**config.mk**
```make
export PLATFORM = ihp-sg13g2
export DESIGN_NAME = rv_pwmcap_flat
export DESIGN_NICKNAME = d
export VERILOG_FILES = /design/src/rtl/rv_pwmcap_if.sv /design/src/rtl/rv_pwmcap.sv /design/src/flat_wrapper.sv
export SDC_FILE = /design/constraint.sdc
export NUM_CORES = 1
export LEC_CHECK = 0
export BUFFER_PORTS_ARGS = -buffer_cell sg13g2_buf_2
export CAP_MARGIN = 20
export CORE_MARGIN = 17
export CORE_UTILIZATION = 37
export DETAILED_ROUTE_END_ITERATION = 16
export SKIP_LAST_GASP = 1
export SYNTH_ARGS = -nofsm -noshare
export SYNTH_HDL_FRONTEND = slang
export SYNTH_SLANG_ARGS = --single-unit
export TNS_END_PERCENT = 20
```
**constraint.sdc**
```tcl
create_clock -name clk -period 4.9 [get_ports clk]
set_input_delay 0.98 -clock clk [delete_from_list [all_inputs] [get_ports clk]]
set_output_delay 0.98 -clock clk [all_outputs]
set_load 0.02 [all_outputs]
```
**src/rtl/rv_pwmcap_if.sv**
```systemverilog
// CPU local-bus register port shared by the rv_io peripherals.
interface rv_pwmcap_if;
  logic [4:0]  adr;
  logic        cs;
  logic        rdy;
  logic [3:0]  we;
  logic        re;
  logic [31:0] dw;
  logic [31:0] dr;

  modport master (output adr, cs, rdy, we, re, dw, input dr);
  modport slave  (input adr, cs, rdy, we, re, dw, output dr);
endinterface

```
**src/rtl/rv_pwmcap.sv**
```systemverilog
// Four-channel pulse-width/period capture: each channel latches HIGH/PERIOD
// (in prescaled ticks) between consecutive rising edges of its input.
module rv_pwmcap #(
  parameter int unsigned NCH       = 4,
  parameter logic [11:0] PRESC_RST = 12'd59
) (
  input  logic           clk,
  input  logic           xreset,
  rv_pwmcap_if.slave     bus,
  input  logic [NCH-1:0] cap_in,
  output logic           irq
);
  localparam logic [1:0] ST_DIS  = 2'd0;
  localparam logic [1:0] ST_ARM  = 2'd1;
  localparam logic [1:0] ST_MEAS = 2'd2;

  logic [NCH-1:0]       en_q, en_d, ien_q, ien_d;
  logic [NCH-1:0]       valid_q, valid_d, ovf_q, ovf_d;
  logic [11:0]          presc_q, presc_d, precnt_q, precnt_d;
  logic [NCH-1:0]       s1_q, s2_q, prv_q;
  logic [NCH-1:0][1:0]  st_q, st_d;
  logic [NCH-1:0][15:0] cnt_q, cnt_d, hsh_q, hsh_d, per_q, per_d, hi_q, hi_d;
  logic [31:0]          dr_q, dr_d, rdata;
  logic                 irq_q, irq_d;
  logic [NCH-1:0]       rise, fall, set_valid, set_ovf, clr_valid, clr_ovf;
  logic [2:0]           sel;
  logic                 wr_en, rd_en, presc_wr, tick;
  logic                 unused_bus;

  assign sel        = bus.adr[4:2];
  assign wr_en      = bus.cs & bus.rdy & (|bus.we);
  assign rd_en      = bus.cs & bus.re & bus.rdy;
  assign presc_wr   = wr_en && (sel == 3'd6);
  assign tick       = (precnt_q == presc_q);
  assign rise       = s2_q & ~prv_q;
  assign fall       = ~s2_q & prv_q;
  assign bus.dr     = dr_q;
  assign irq        = irq_q;
  assign unused_bus = ^{bus.adr[1:0], bus.dw[31:12], bus.we[3:2]};

  always_comb begin
    en_d      = en_q;
    ien_d     = ien_q;
    presc_d   = presc_q;
    clr_valid = '0;
    clr_ovf   = '0;
    if (wr_en) begin
      case (sel)
        3'd0: if (bus.we[0]) begin
          en_d  = bus.dw[NCH-1:0];
          ien_d = bus.dw[4 +: NCH];
        end
        3'd1: begin
          if (bus.we[0]) clr_valid = bus.dw[NCH-1:0];
          if (bus.we[1]) clr_ovf   = bus.dw[8 +: NCH];
        end
        3'd6: begin
          if (bus.we[0]) presc_d[7:0]  = bus.dw[7:0];
          if (bus.we[1]) presc_d[11:8] = bus.dw[11:8];
        end
        default: ;
      endcase
    end
    precnt_d = (presc_wr || tick) ? '0 : precnt_q + 12'd1;
  end

  always_comb begin
    logic [16:0] inc;
    st_d      = st_q;
    cnt_d     = cnt_q;
    hsh_d     = hsh_q;
    per_d     = per_q;
    hi_d      = hi_q;
    set_valid = '0;
    set_ovf   = '0;
    inc       = '0;
    for (int unsigned i = 0; i < NCH; i++) begin
      inc = {1'b0, cnt_q[i]} + {16'b0, tick};
      case (st_q[i])
        ST_DIS: begin
          cnt_d[i] = '0;
          if (en_q[i]) st_d[i] = ST_ARM;
        end
        ST_ARM: if (rise[i]) begin
          cnt_d[i] = '0;
          hsh_d[i] = '0;
          st_d[i]  = ST_MEAS;
        end
        ST_MEAS: begin
          // Overflow takes priority: a count past 0xFFFF cannot be reported.
          if (inc[16]) begin
            set_ovf[i] = 1'b1;
            cnt_d[i]   = '0;
            st_d[i]    = ST_ARM;
          end else if (rise[i]) begin
            per_d[i]     = inc[15:0];
            hi_d[i]      = hsh_q[i];
            set_valid[i] = 1'b1;
            cnt_d[i]     = '0;
          end else begin
            cnt_d[i] = inc[15:0];
            if (fall[i]) hsh_d[i] = inc[15:0];
          end
        end
        default: st_d[i] = ST_DIS;
      endcase
      if (!en_q[i]) st_d[i] = ST_DIS;
    end
    // A capture in the same clock as a W1C wins, so no event is lost.
    valid_d = (valid_q & ~clr_valid) | set_valid;
    ovf_d   = (ovf_q & ~clr_ovf) | set_ovf;
    irq_d   = |(valid_q & ien_q);
  end

  always_comb begin
    rdata = '0;
    case (sel)
      3'd0: begin
        rdata[NCH-1:0] = en_q;
        rdata[4 +: NCH] = ien_q;
      end
      3'd1: begin
        rdata[NCH-1:0] = valid_q;
        rdata[8 +: NCH] = ovf_q;
      end
      3'd6: rdata[11:0] = presc_q;
      default: begin
        for (int unsigned i = 0; i < NCH; i++)
          if (sel == 3'(i + 2)) rdata = {hi_q[i], per_q[i]};
      end
    endcase
    dr_d = dr_q;
    if (bus.rdy) dr_d = rd_en ? rdata : '0;
  end

  always_ff @(posedge clk or negedge xreset) begin
    if (!xreset) begin
      en_q     <= '0;
      ien_q    <= '0;
      valid_q  <= '0;
      ovf_q    <= '0;
      presc_q  <= PRESC_RST;
      precnt_q <= '0;
      s1_q     <= '0;
      s2_q     <= '0;
      prv_q    <= '0;
      st_q     <= {NCH{ST_DIS}};
      cnt_q    <= '0;
      hsh_q    <= '0;
      per_q    <= '0;
      hi_q     <= '0;
      dr_q     <= '0;
      irq_q    <= 1'b0;
    end else begin
      en_q     <= en_d;
      ien_q    <= ien_d;
      valid_q  <= valid_d;
      ovf_q    <= ovf_d;
      presc_q  <= presc_d;
      precnt_q <= precnt_d;
      s1_q     <= cap_in;
      s2_q     <= s1_q;
      prv_q    <= s2_q;
      st_q     <= st_d;
      cnt_q    <= cnt_d;
      hsh_q    <= hsh_d;
      per_q    <= per_d;
      hi_q     <= hi_d;
      dr_q     <= dr_d;
      irq_q    <= irq_d;
    end
  end
endmodule

```
**src/flat_wrapper.sv**
```systemverilog
// flat-port wrapper written by rule: the top's interface ports become plain ports
module rv_pwmcap_flat 
#(
  parameter int unsigned NCH       = 4,
  parameter logic [11:0] PRESC_RST = 12'd59
)
  (clk, xreset, cap_in, irq, bus_adr, bus_cs, bus_rdy, bus_we, bus_re, bus_dw, bus_dr);
  rv_pwmcap_if bus_i ();
  input  logic clk;
  input  logic xreset;
  input  logic [NCH-1:0] cap_in;
  output logic irq;
  input wire logic [$bits(bus_i.adr)-1:0] bus_adr;
  input wire logic [$bits(bus_i.cs)-1:0] bus_cs;
  input wire logic [$bits(bus_i.rdy)-1:0] bus_rdy;
  input wire logic [$bits(bus_i.we)-1:0] bus_we;
  input wire logic [$bits(bus_i.re)-1:0] bus_re;
  input wire logic [$bits(bus_i.dw)-1:0] bus_dw;
  output wire logic [$bits(bus_i.dr)-1:0] bus_dr;
  assign bus_i.adr = bus_adr;
  assign bus_i.cs = bus_cs;
  assign bus_i.rdy = bus_rdy;
  assign bus_i.we = bus_we;
  assign bus_i.re = bus_re;
  assign bus_i.dw = bus_dw;
  assign bus_dr = bus_i.dr;
  rv_pwmcap #(.NCH(NCH), .PRESC_RST(PRESC_RST)) u_core (.clk(clk), .xreset(xreset), .bus(bus_i), .cap_in(cap_in), .irq(irq));
endmodule
```
==> metrics.yaml, run 1 <==
drc: 0
num-nets-final: 1823
yosysTopAreaCellShare_pct: 55.3
die_area_sq_mm: 0.104
design_area_sq_mm: 0.0340
vias: 12684
layout_commonest_cell: "dfrbpq_1"
ir_drop_mv: 2.37
place_area_sq_mm: 0.0313
cts-resized-gates: 0
die_x_um: 323
yosysSeqAreaShare_pct: 55.3
synth_simple_gate_area_share_pct: 14.8
ys_ff_latch: 349
core_sq_mm: 0.0818
htree_levels: 3
clock_skew_ps: 7.55
drv_fanout: 0
setup.worst_path.class: "flop to flop"
p_leak_nw: 3210
cts_setup_buffers: 0
hp-class: "flop to flop"
hold_viol: 0
power_frac_comb_pct: 5.6
globalRouteTotalUtil_pct: 7.98
critPathArrivalTime_ps: 3020
max-cap-violations: 0
muxShareOfSynthArea_pct: 9.28
tns_ps: 0
seq_power_share_pct: 58.0
worstSetupEndpointType: "flop"
worstPathMaxFanout: 8
hpwl_mm: 50.9
power_mw: 7.06
yosys_warnings: 1
whs_ps: 192
relSlewSlack_pct: 73.7
viasPerCell: 7.14
required_ps: 5050
worst_pin_slew_ps: 658
grt-ovfl-total: 0
hold_buffers: 0
switchingPower_mw: 1.19
diodes: 0
drt_iter0_markers: 712
synth_comb_area_leader: "simple AND/OR/NAND/NOR gates"
io_pins: 83
place_congestion: 0.463
ctsRootBufferMaster: "buf_16"
post_synth.cell_area_avg_sq_um: 18.7
routed_wl_mm: 64.3
numCtsBuffers: 53
final_cell_mix: "dfrbpq_1 (349), o21ai_1 (175), buf_1 (157)"
cts_buffer_depth: 3
status: "complete, no violations"
clk_latency_ps: 280
syn-cell-area_sq_mm: 0.0309
fp-row-count: 75
synthCells: 1653
period_share_pct: 58.6
synth_compound_area_share_pct: 12.0
ant_nets: 0
setup-violations-final: 0
switching_share_pct: 16.8
start_util_pct: 37.8
clkTransAtPathRegs_ps: 20
synth_area_leaders: "dfrbpq_1 (55%), mux2_1 (9.2%), o21ai_1 (5.1%), buf_1 (2.8%), a21o_1 (2.5%)"
synth_cell_types: 33
intPower_mw: 5.87
clkPwrFrac_pct: 36.3
ys.flop_type: "dfrbpq_1"
io_buffers: 60
routedWlPerCell_um: 36.2
die_y_um: 323
antenna_found_initial: 0
drt_pass1_iterations: 4
grt_pass1_vias: 12970
syn_to_final_growth_pct: 9.84
powerDensity_mw_per_mm2: 208
grt_pass1_wl_mm: 95.6
drv_slew: 0
grt_max_degree: 9
yosys.area.top_type: "dfrbpq_1"
max_clock_freq_ghz: 0.348
period_needed_ps: 2870
synthesis.nets: 1703
clock_sinks: 349
synth-xor-area-share_pct: 3.80
layout-drive-gt1-share_pct: 7.04
n_tap_cell: 0
cp-start-kind: "flop"
cts_tree: "done"
rsz0062_at_grt: "no"
fill_cells: 4764
utilization_pct: 41.5
==> stage by stage <==
stage / setup WS, ps / instances
after floorplan: 2880 / 1653
after global placement: 2190 / 1718
after detailed placement: 2040 / 1718
after CTS: 1990 / 1776
after global routing: 1770 / 1776
final: 2030 / 1776
==> final cells by class <==
| cell class | count | area (sq um) | area share, % |
|---|---|---|---|
| clock buffers | 58 | 2610 | 7.68 |
| flip-flops and latches | 349 | 17100 | 50.4 |
| multi-input cells | 1114 | 12400 | 36.4 |
| repair buffers | 218 | 1690 | 4.99 |
| inverters | 37 | 201 | 0.593 |
==> flip-flops by register name, summed over array words and instances (netlist names) <==
| signal | cells |
|---|---|
| u_core.s1_q | 4 |
| u_core.hi_q | 64 |
| u_core.valid_q | 4 |
| u_core.presc_q | 12 |
| u_core.prv_q | 4 |
| u_core.per_q | 64 |
| u_core.ovf_q | 4 |
| u_core.cnt_q | 64 |
| u_core.s2_q | 4 |
| u_core.ien_q | 4 |
| u_core.st_q | 8 |
| u_core.bus.dr | 32 |
| u_core.irq | 1 |
| u_core.hsh_q | 64 |
| u_core.en_q | 4 |
| u_core.precnt_q | 12 |
==> power groups by stage <==
stage | logic [mW] | clock network, mW | registers (mW)
2_1_floorplan | 0.264 | 0 | 4.10
3_3_place_gp | 0.380 | 0 | 4.13
3_5_place_dp | 0.391 | 0 | 4.13
4_1_cts | 0.393 | 2.57 | 4.10
5_1_grt | 0.431 | 2.67 | 4.11
6_report | 0.397 | 2.57 | 4.10
==> cells in the mapped netlist (3+ instances only) <==
library cell,count
dfrbpq_1,349
mux2_1,156
xnor2_1,41
a221oi_1,8
o21ai_1,175
nand3_1,74
a22oi_1,54
buf_2,26
nand3b_1,6
nand4_1,32
a21o_1,61
a21oi_1,72
xor2_1,40
or4_1,3
nor4_1,8
buf_1,119
and3_1,15
nor2b_1,32
and4_1,18
nand2b_1,59
and2_1,34
or2_1,6
buf_8,5
nand2_1,92
nor4_2,4
nor2_1,89
buf_4,3
inv_1,37
nor3_1,31
==> worst paths after layout <==
kind	endpoint	startpoint	slack, ps	cells after the start
worst max-delay path	u_core.hi_q[50]	u_core.presc_q[6]	2030	8
worst min-delay path	u_core.s2_q[1]	u_core.s1_q[1]	190	0
worst max register to register	u_core.hi_q[50]	u_core.presc_q[6]	2030	8
worst min register to register	u_core.s2_q[1]	u_core.s1_q[1]	190	0
max in group asynchronous	u_core.bus.dr[19]	xreset	2700	6
min in group asynchronous	u_core.valid_q[3]	xreset	980	1
==> layer usage <==
layer   wire length [um]  up-vias  global-route usage (%)
Metal1                 -     6286                       -
Metal2             33700     6089                    19.7
Metal5                 0        -                       0
Metal4              2130        0                   0.212
Metal3             28500      309                    12.7
==> worst max-delay path, stage by stage (launching register included) <==
cell	delay [ps]
dfrbpq_1	250
xnor2_1	180
nand4_1	590
nor4_1	660
a21oi_1	220
buf_1	230
buf_1	210
buf_1	210
mux2_1	190
==> cells by family (layout without fill, tap and decap cells) <==
| family | after synthesis | after routing |
|---|---|---|
| xor+xnor | 81 | 81 |
| mux | 157 | 157 |
| compound gates | 370 | 370 |
| flops | 349 | 349 |
| simple gates | 506 | 506 |
| buf+inv | 190 | 313 |
(Power assumes the default switching activity.)
==> inputs of run 2 (changes only) <==
==> constraint.sdc (replaced) <==
create_clock -name clk -period 2.96 [get_ports clk]
set_input_delay 0.592 -clock clk [delete_from_list [all_inputs] [get_ports clk]]
set_output_delay 0.592 -clock clk [all_outputs]
set_load 0.02 [all_outputs]
==> metrics.yaml, run 2 (same netlist as run 1, synthesis figures left out) <==
rrSetupSlack_ps: 730  # -1300 ps
instances_no_fill: 1784  # +0.45%
grt_use_metal2_pct: 19.3  # -0.48 points
required_ps: 3120  # -1930 ps
grtUsagemetal3_pct: 12.8  # +0.12 points
switching_share_pct: 16.8  # -0.022 points
grt_max_degree: 9  # unchanged
dp.cells: 1726  # +0.47%
setup-violations-final: 0  # unchanged
worstPathMaxFanout: 8  # unchanged
cts_buffer_depth: 3  # unchanged
clock_sinks: 349  # unchanged
vias: 12556  # -1.0%
drv_slew: 0  # unchanged
diodes: 0  # unchanged
drt_iter0_markers: 677  # -4.9%
cts-resized-gates: 0  # unchanged
numCtsBuffers: 53  # unchanged
relSlewSlack_pct: 76.7  # +3.0 points
clkPwrFrac_pct: 36.3  # about the same
syn_to_final_growth_pct: 10.2
clkTransAtPathRegs_ps: 20  # about the same
slowest_delay_ps: 330  # -330 ps
crit_path_top_delay_cell: "nor4_2"
hpwl_mm: 51.0  # +0.27%
switchingPower_mw: 1.97  # +65%
globalRouteTotalUtil_pct: 7.98  # about the same
grt.busiest_layer: "Metal2"
p_leak_nw: 3190  # -0.53%
start_util_pct: 37.8  # unchanged
max-cap-violations: 0  # unchanged
tns_ps: 0  # unchanged
ir_drop_mv: 7.53  # +220%
grt_pass1_wl_mm: 95.3  # -0.24%
cts_tree: "done"
worst_pin_slew_ps: 584  # -74.4 ps
critPathArrivalTime_ps: 2390  # -630 ps
critPathTopFamily: "simple AND/OR/NAND/NOR gates"
num-nets-final: 1831  # +0.44%
worstSetupEndpointType: "flop"
die_area_sq_mm: 0.104  # unchanged
ant_nets: 0  # unchanged
clock_skew_ps: 7.01  # -0.539 ps
intPower_mw: 9.73  # +66%
die_x_um: 323  # unchanged
layout-drive-gt1-share_pct: 7.57  # +0.53 points
die_y_um: 323  # unchanged
core_sq_mm: 0.0818  # unchanged
critPathBufInv: 4  # +1
htree_levels: 3  # unchanged
status: "complete, no violations"
grt_pass1_vias: 12677  # -2.3%
hold_buffers: 0  # unchanged
cp-startpoint: "u_core.precnt_q[0]"
grt-ovfl-total: 0  # unchanged
ctsRootBufferMaster: "buf_16"
fp-row-count: 75  # unchanged
metal4_usage_pct: 0.566  # +0.35 points
setup.worst_path.class: "flop to flop"
hold_viol: 0  # unchanged
period_share_pct: 75.4  # +17 points
final_cell_mix: "dfrbpq_1 (349), o21ai_1 (175), mux2_1 (156)"
layout_commonest_cell: "dfrbpq_1"
r2r-start: "u_core.precnt_q[0]"
powerDensity_mw_per_mm2: 343  # +65%
min-delay-start: "u_core.s1_q[2]"
clk_latency_ps: 280  # about the same
n_tap_cell: 0  # unchanged
drt_pass1_iterations: 4  # unchanged
max_clock_freq_ghz: 0.448  # +29%
io_buffers: 60  # unchanged
whs_ps: 189  # -3.04 ps
routedWlPerCell_um: 36.2  # about the same
routed_wl_mm: 64.5  # +0.36%
hp-class: "flop to flop"
cts_setup_buffers: 0  # unchanged
drv_fanout: 0  # unchanged
power_frac_comb_pct: 5.7  # about the same
period_needed_ps: 2230  # -638 ps
place_congestion: 0.482  # +4.0%
cp-start-kind: "flop"
antenna_found_initial: 0  # unchanged
io_pins: 83  # unchanged
drc: 0  # unchanged
seq_power_share_pct: 58.0  # about the same
path_cells: "xor2_1 -> nand4_1 -> buf_1 -> nor4_2 -> nand3_1 -> buf_1 -> and2_1 -> buf_2 -> buf_2 -> mux2_1"
rsz0062_at_grt: "no"
viasPerCell: 7.04  # -1.5%
run 2: power groups by stage:
stage          sequential [mW]  combinational, mW  clock [mW]
6_report                  6.79              0.664        4.25
5_1_grt                   6.80              0.726        4.43
4_1_cts                   6.79              0.657        4.27
3_5_place_dp              6.84              0.653           0
3_3_place_gp              6.83              0.639           0
2_1_floorplan             6.78              0.437           0
run 2: routing by layer:
metal | up-vias | routed length (um)
Metal2 | 5968 | 33200
Metal4 | 2 | 2510
Metal3 | 272 | 28800
Metal1 | 6314 | -
Metal5 | - | 6
run 2: layout make-up:
class,count,area [sq um]
clock buffers,58,2610
flip-flops and latches,349,17100
repair buffers,226,1800
multi-input cells,1114,12400
inverters,37,201
fillers,4816,47700
run 2: path summary, 6_finish.rpt:
kind / end / cells past startpoint
hold / removal: u_core.s2_q[2] / 0
setup reg to reg: u_core.hi_q[46] / 10
min in group asynchronous: u_core.precnt_q[2] / 2
hold reg to reg: u_core.s2_q[2] / 0
setup / recovery: u_core.hi_q[46] / 10
max in group asynchronous: u_core.hsh_q[35] / 5
run 2: worst register-to-register path: stages, from the launching register on:
cell and delay (ps):
dfrbpq_1 240, xor2_1 190, nand4_1 140, buf_1 160, nor4_2 330, nand3_1 140, buf_1 160, and2_1 260
buf_2 190, buf_2 160, mux2_1 160
run 2: through the flow:
stage / worst slack [ps] / cell area [sq um] / utilization, % / power (mW)
global placement: 782 / 31500 / 38.5 / 7.47
global route: 496 / 34100 / 41.7 / 12.0
CTS: 766 / 34100 / 41.7 / 11.7
finish: 727 / 34100 / 41.7 / 11.7
detailed placement: 751 / 31500 / 38.5 / 7.49
floorplan: 1330 / 30900 / - / 7.22
==> inputs of run 3 (changes only) <==
--- a/config.mk
+++ b/config.mk
@@ -5,6 +5,7 @@
 export SDC_FILE = /design/constraint.sdc
 export NUM_CORES = 1
 export LEC_CHECK = 0
+export ABC_AREA = 1
 export BUFFER_PORTS_ARGS = -buffer_cell sg13g2_buf_2
 export CAP_MARGIN = 20
 export CORE_MARGIN = 17
==> constraint.sdc (replaced) <==
create_clock -name clk -period 1.84 [get_ports clk]
set_input_delay 0.368 -clock clk [delete_from_list [all_inputs] [get_ports clk]]
set_output_delay 0.368 -clock clk [all_outputs]
set_load 0.02 [all_outputs]
==> metrics.yaml, run 3 <==
synth.most_common_cell: "dfrbpq_1"
layout_commonest_cell: "dfrbpq_1"
design_area_sq_mm: 0.0366  # +7.4%
cp-start-kind: "flop"
path_cells: "xnor2_1 -> nor2_1 -> nand3_1 -> nor2_2 -> buf_8 -> buf_8 -> buf_8 -> nand4_1 -> nor3_2 -> nand4_1 -> nor3_2 -> nand3_1 -> nor3_2 -> nand3_1 -> nand2_2 -> nor2_2 -> buf_8 -> buf_4 -> o21ai_1"
drv_slew: 0  # unchanged
die_area_sq_mm: 0.102  # -2.7%
relSlewSlack_pct: 84.8  # +8.0 points
max-cap-violations: 0  # unchanged
synth_compound_area_share_pct: 11.0  # -1.0 points
routed_wl_mm: 64.2  # -0.55%
synth_simple_gate_area_share_pct: 21.0  # +6.1 points
syn_to_final_growth_pct: 21.9
critPathBufInv: 5  # +1
setup.worst_path.class: "flop to flop"
setup_ws_ps: -609  # -1340 ps
yosysTopAreaCellShare_pct: 57.0  # +1.7 points
synth_area_leaders: "dfrbpq_1 (57%), nand2_1 (8.2%), o21ai_1 (6.6%), inv_1 (4.4%), xnor2_1 (3.0%)"
powerDensity_mw_per_mm2: 514  # +50%
synth_commonest_cells: "dfrbpq_1 (349), nand2_1 (339), inv_1 (241)"
num-nets-final: 2315  # +26%
cts_buffer_depth: 3  # unchanged
vias: 13940  # +11%
ys_ff_latch: 349  # unchanged
muxShareOfSynthArea_pct: 0.121  # -9.2 points
numCtsBuffers: 53  # unchanged
violations: "negative setup slack"
tns_ps: -114040  # -114040 ps
yosysSeqAreaShare_pct: 57.0  # +1.7 points
hpwl_mm: 51.0  # about the same
globalRouteTotalUtil_pct: 8.17  # +0.19 points
required_ps: 1980  # -1140 ps
status: "finished with violations"
ff_latch_area_sq_mm: 0.0171  # about the same
min-delay-start: "cap_in[0]"
die_y_um: 319  # -1.3%
slowest_delay_ps: 190  # -140 ps
path_common_cell: "buf_8"
r2r-start: "u_core.presc_q[4]"
multiInputGateArea_sq_mm: 0.0109  # -12%
setup-violations-final: 244  # +244
io_pins: 83  # unchanged
crit_path_top_delay_cell: "nand4_1"
core_sq_mm: 0.0795  # -2.8%
syn-cell-area_sq_mm: 0.0300  # -3.0%
drc: 0  # unchanged
layout-drive-gt1-share_pct: 16.0  # +8.4 points
ant_nets: 0  # unchanged
fill_cells: 4562  # -5.3%
period_share_pct: 133  # +58 points
drt_iter0_markers: 791  # +17%
max_clock_freq_ghz: 0.408  # -8.8%
critPathTopFamily: "simple AND/OR/NAND/NOR gates"
grt-ovfl-total: 0  # unchanged
clkTransAtPathRegs_ps: 20  # about the same
start_util_pct: 37.7  # -0.062 points
drv_fanout: 0  # unchanged
clock_skew_ps: 8.37  # +1.36 ps
place_congestion: 0.473  # -1.9%
grt_pass1_vias: 13867  # +9.4%
fp-row-count: 74  # -1.3%
io_buffers: 60  # unchanged
post_synth.cell_area_avg_sq_um: 16.2  # -13%
worst_pin_slew_ps: 382  # -202 ps
n_tap_cell: 0  # unchanged
hp-class: "primary input to flop"
grt_max_degree: 9  # unchanged
final_cell_mix: "dfrbpq_1 (346), buf_1 (295), nand2_1 (272)"
period_needed_ps: 2450  # +216 ps
synth_comb_area_leader: "simple AND/OR/NAND/NOR gates"
hold_viol: 0  # unchanged
synthesis.nets: 1903  # +12%
yosys.area.top_type: "dfrbpq_1"
ctsRootBufferMaster: "buf_16"
clock_sinks: 349  # unchanged
diodes: 0  # unchanged
viasPerCell: 6.15  # -13%
critPathArrivalTime_ps: 2590  # +200 ps
rsz0062_at_grt: "yes"
synthCells: 1853  # +12%
routedWlPerCell_um: 28.3  # -22%
yosys_warnings: 1  # unchanged
cp-startpoint: "u_core.presc_q[4]"
die_x_um: 319  # -1.3%
p_leak_nw: 2930  # -8.3%
place_area_sq_mm: 0.0329  # +4.7%
drt_pass1_iterations: 5  # +1
antenna_found_initial: 0  # unchanged
worstPathMaxFanout: 8  # unchanged
synth-xor-area-share_pct: 3.34  # -0.46 points
clk_latency_ps: 280  # about the same
cts_tree: "done"
ir_drop_mv: 8.42  # +12%
worstSetupEndpointType: "flop"
ys.flop_type: "dfrbpq_1"
grt_pass1_wl_mm: 97.3  # +2.1%
htree_levels: 3  # unchanged
synth_cell_types: 27  # -18%
==> run 3: cell types whose count changed in the layout (fill, tap and decap cells not counted), sizes merged, moves of 19 or more <==
cell,previous run,this run
xnor2,41,63
o21ai,175,218
buf,284,505
xor2,40,6
nand3,74,93
mux2,156,2
a21o,61,2
nand2,93,395
inv,37,241
==> run 3: routing by layer <==
layer	vias up	GRT usage, %	wire length [um]
Metal5	-	0	24
Metal4	4	0.130	2290
Metal3	357	12.7	27900
Metal2	6446	20.6	33900
Metal1	7133	-	-
==> run 3: cell families after synthesis <==
kind of cell | Yosys count
and+or+nand+nor | 755
xor gates and xnor gates | 69
buffers and inverters | 331
AOI/OAI and AO/OA | 347
DFF | 349
muxes | 2
==> run 3: metrics by stage <==
stage / hold WS, ps / std cells / power [mW] / utilization (%) / setup WS (ps)
after CTS: 119 / 2267 / 18.8 / 45.5 / -561
after global routing: 114 / 2268 / 19.3 / 46.0 / -838
after detailed placement: 184 / 2174 / 12.0 / 41.5 / -599
after global placement: 185 / 2174 / 12.0 / 41.5 / -486
after floorplan: 184 / 1853 / 11.5 / - / -424
final: 177 / 2268 / 18.8 / 46.0 / -609
==> run 3: area by class of cell <==
type | count | area share [%]
inverters | 241 | 3.60
flip-flops and latches | 349 | 46.8
multi-input cells | 1173 | 29.8
clock buffers | 58 | 7.14
repair buffers | 447 | 12.7
==> run 3: final timing paths <==
kind                                         end  slack (ps)  depth (start not counted)
worst max register to register   u_core.hi_q[34]        -610                         19
worst min-delay path              u_core.s1_q[0]         180                          1
worst max-delay path             u_core.hi_q[34]        -610                         19
worst min register to register    u_core.s2_q[1]         190                          0
max in group asynchronous        u_core.per_q[4]         820                          4
min in group asynchronous       u_core.per_q[30]         540                          2
==> run 3: timing repair <==
item | 4_1_cts | 5_1_grt
hold buffers | 0 | 0
setup endpoints to repair | 245 | 258
pin swaps | 28 | 33
setup buffers | 36 | 19
resized for setup | 43 | 58
==> run 3: power by group <==
group | total [mW] | switching [mW] | internal [mW]
combinational | 1.17 | 0.694 | 0.473
clock | 6.81 | 2.27 | 4.54
sequential | 10.8 | 0.140 | 10.7
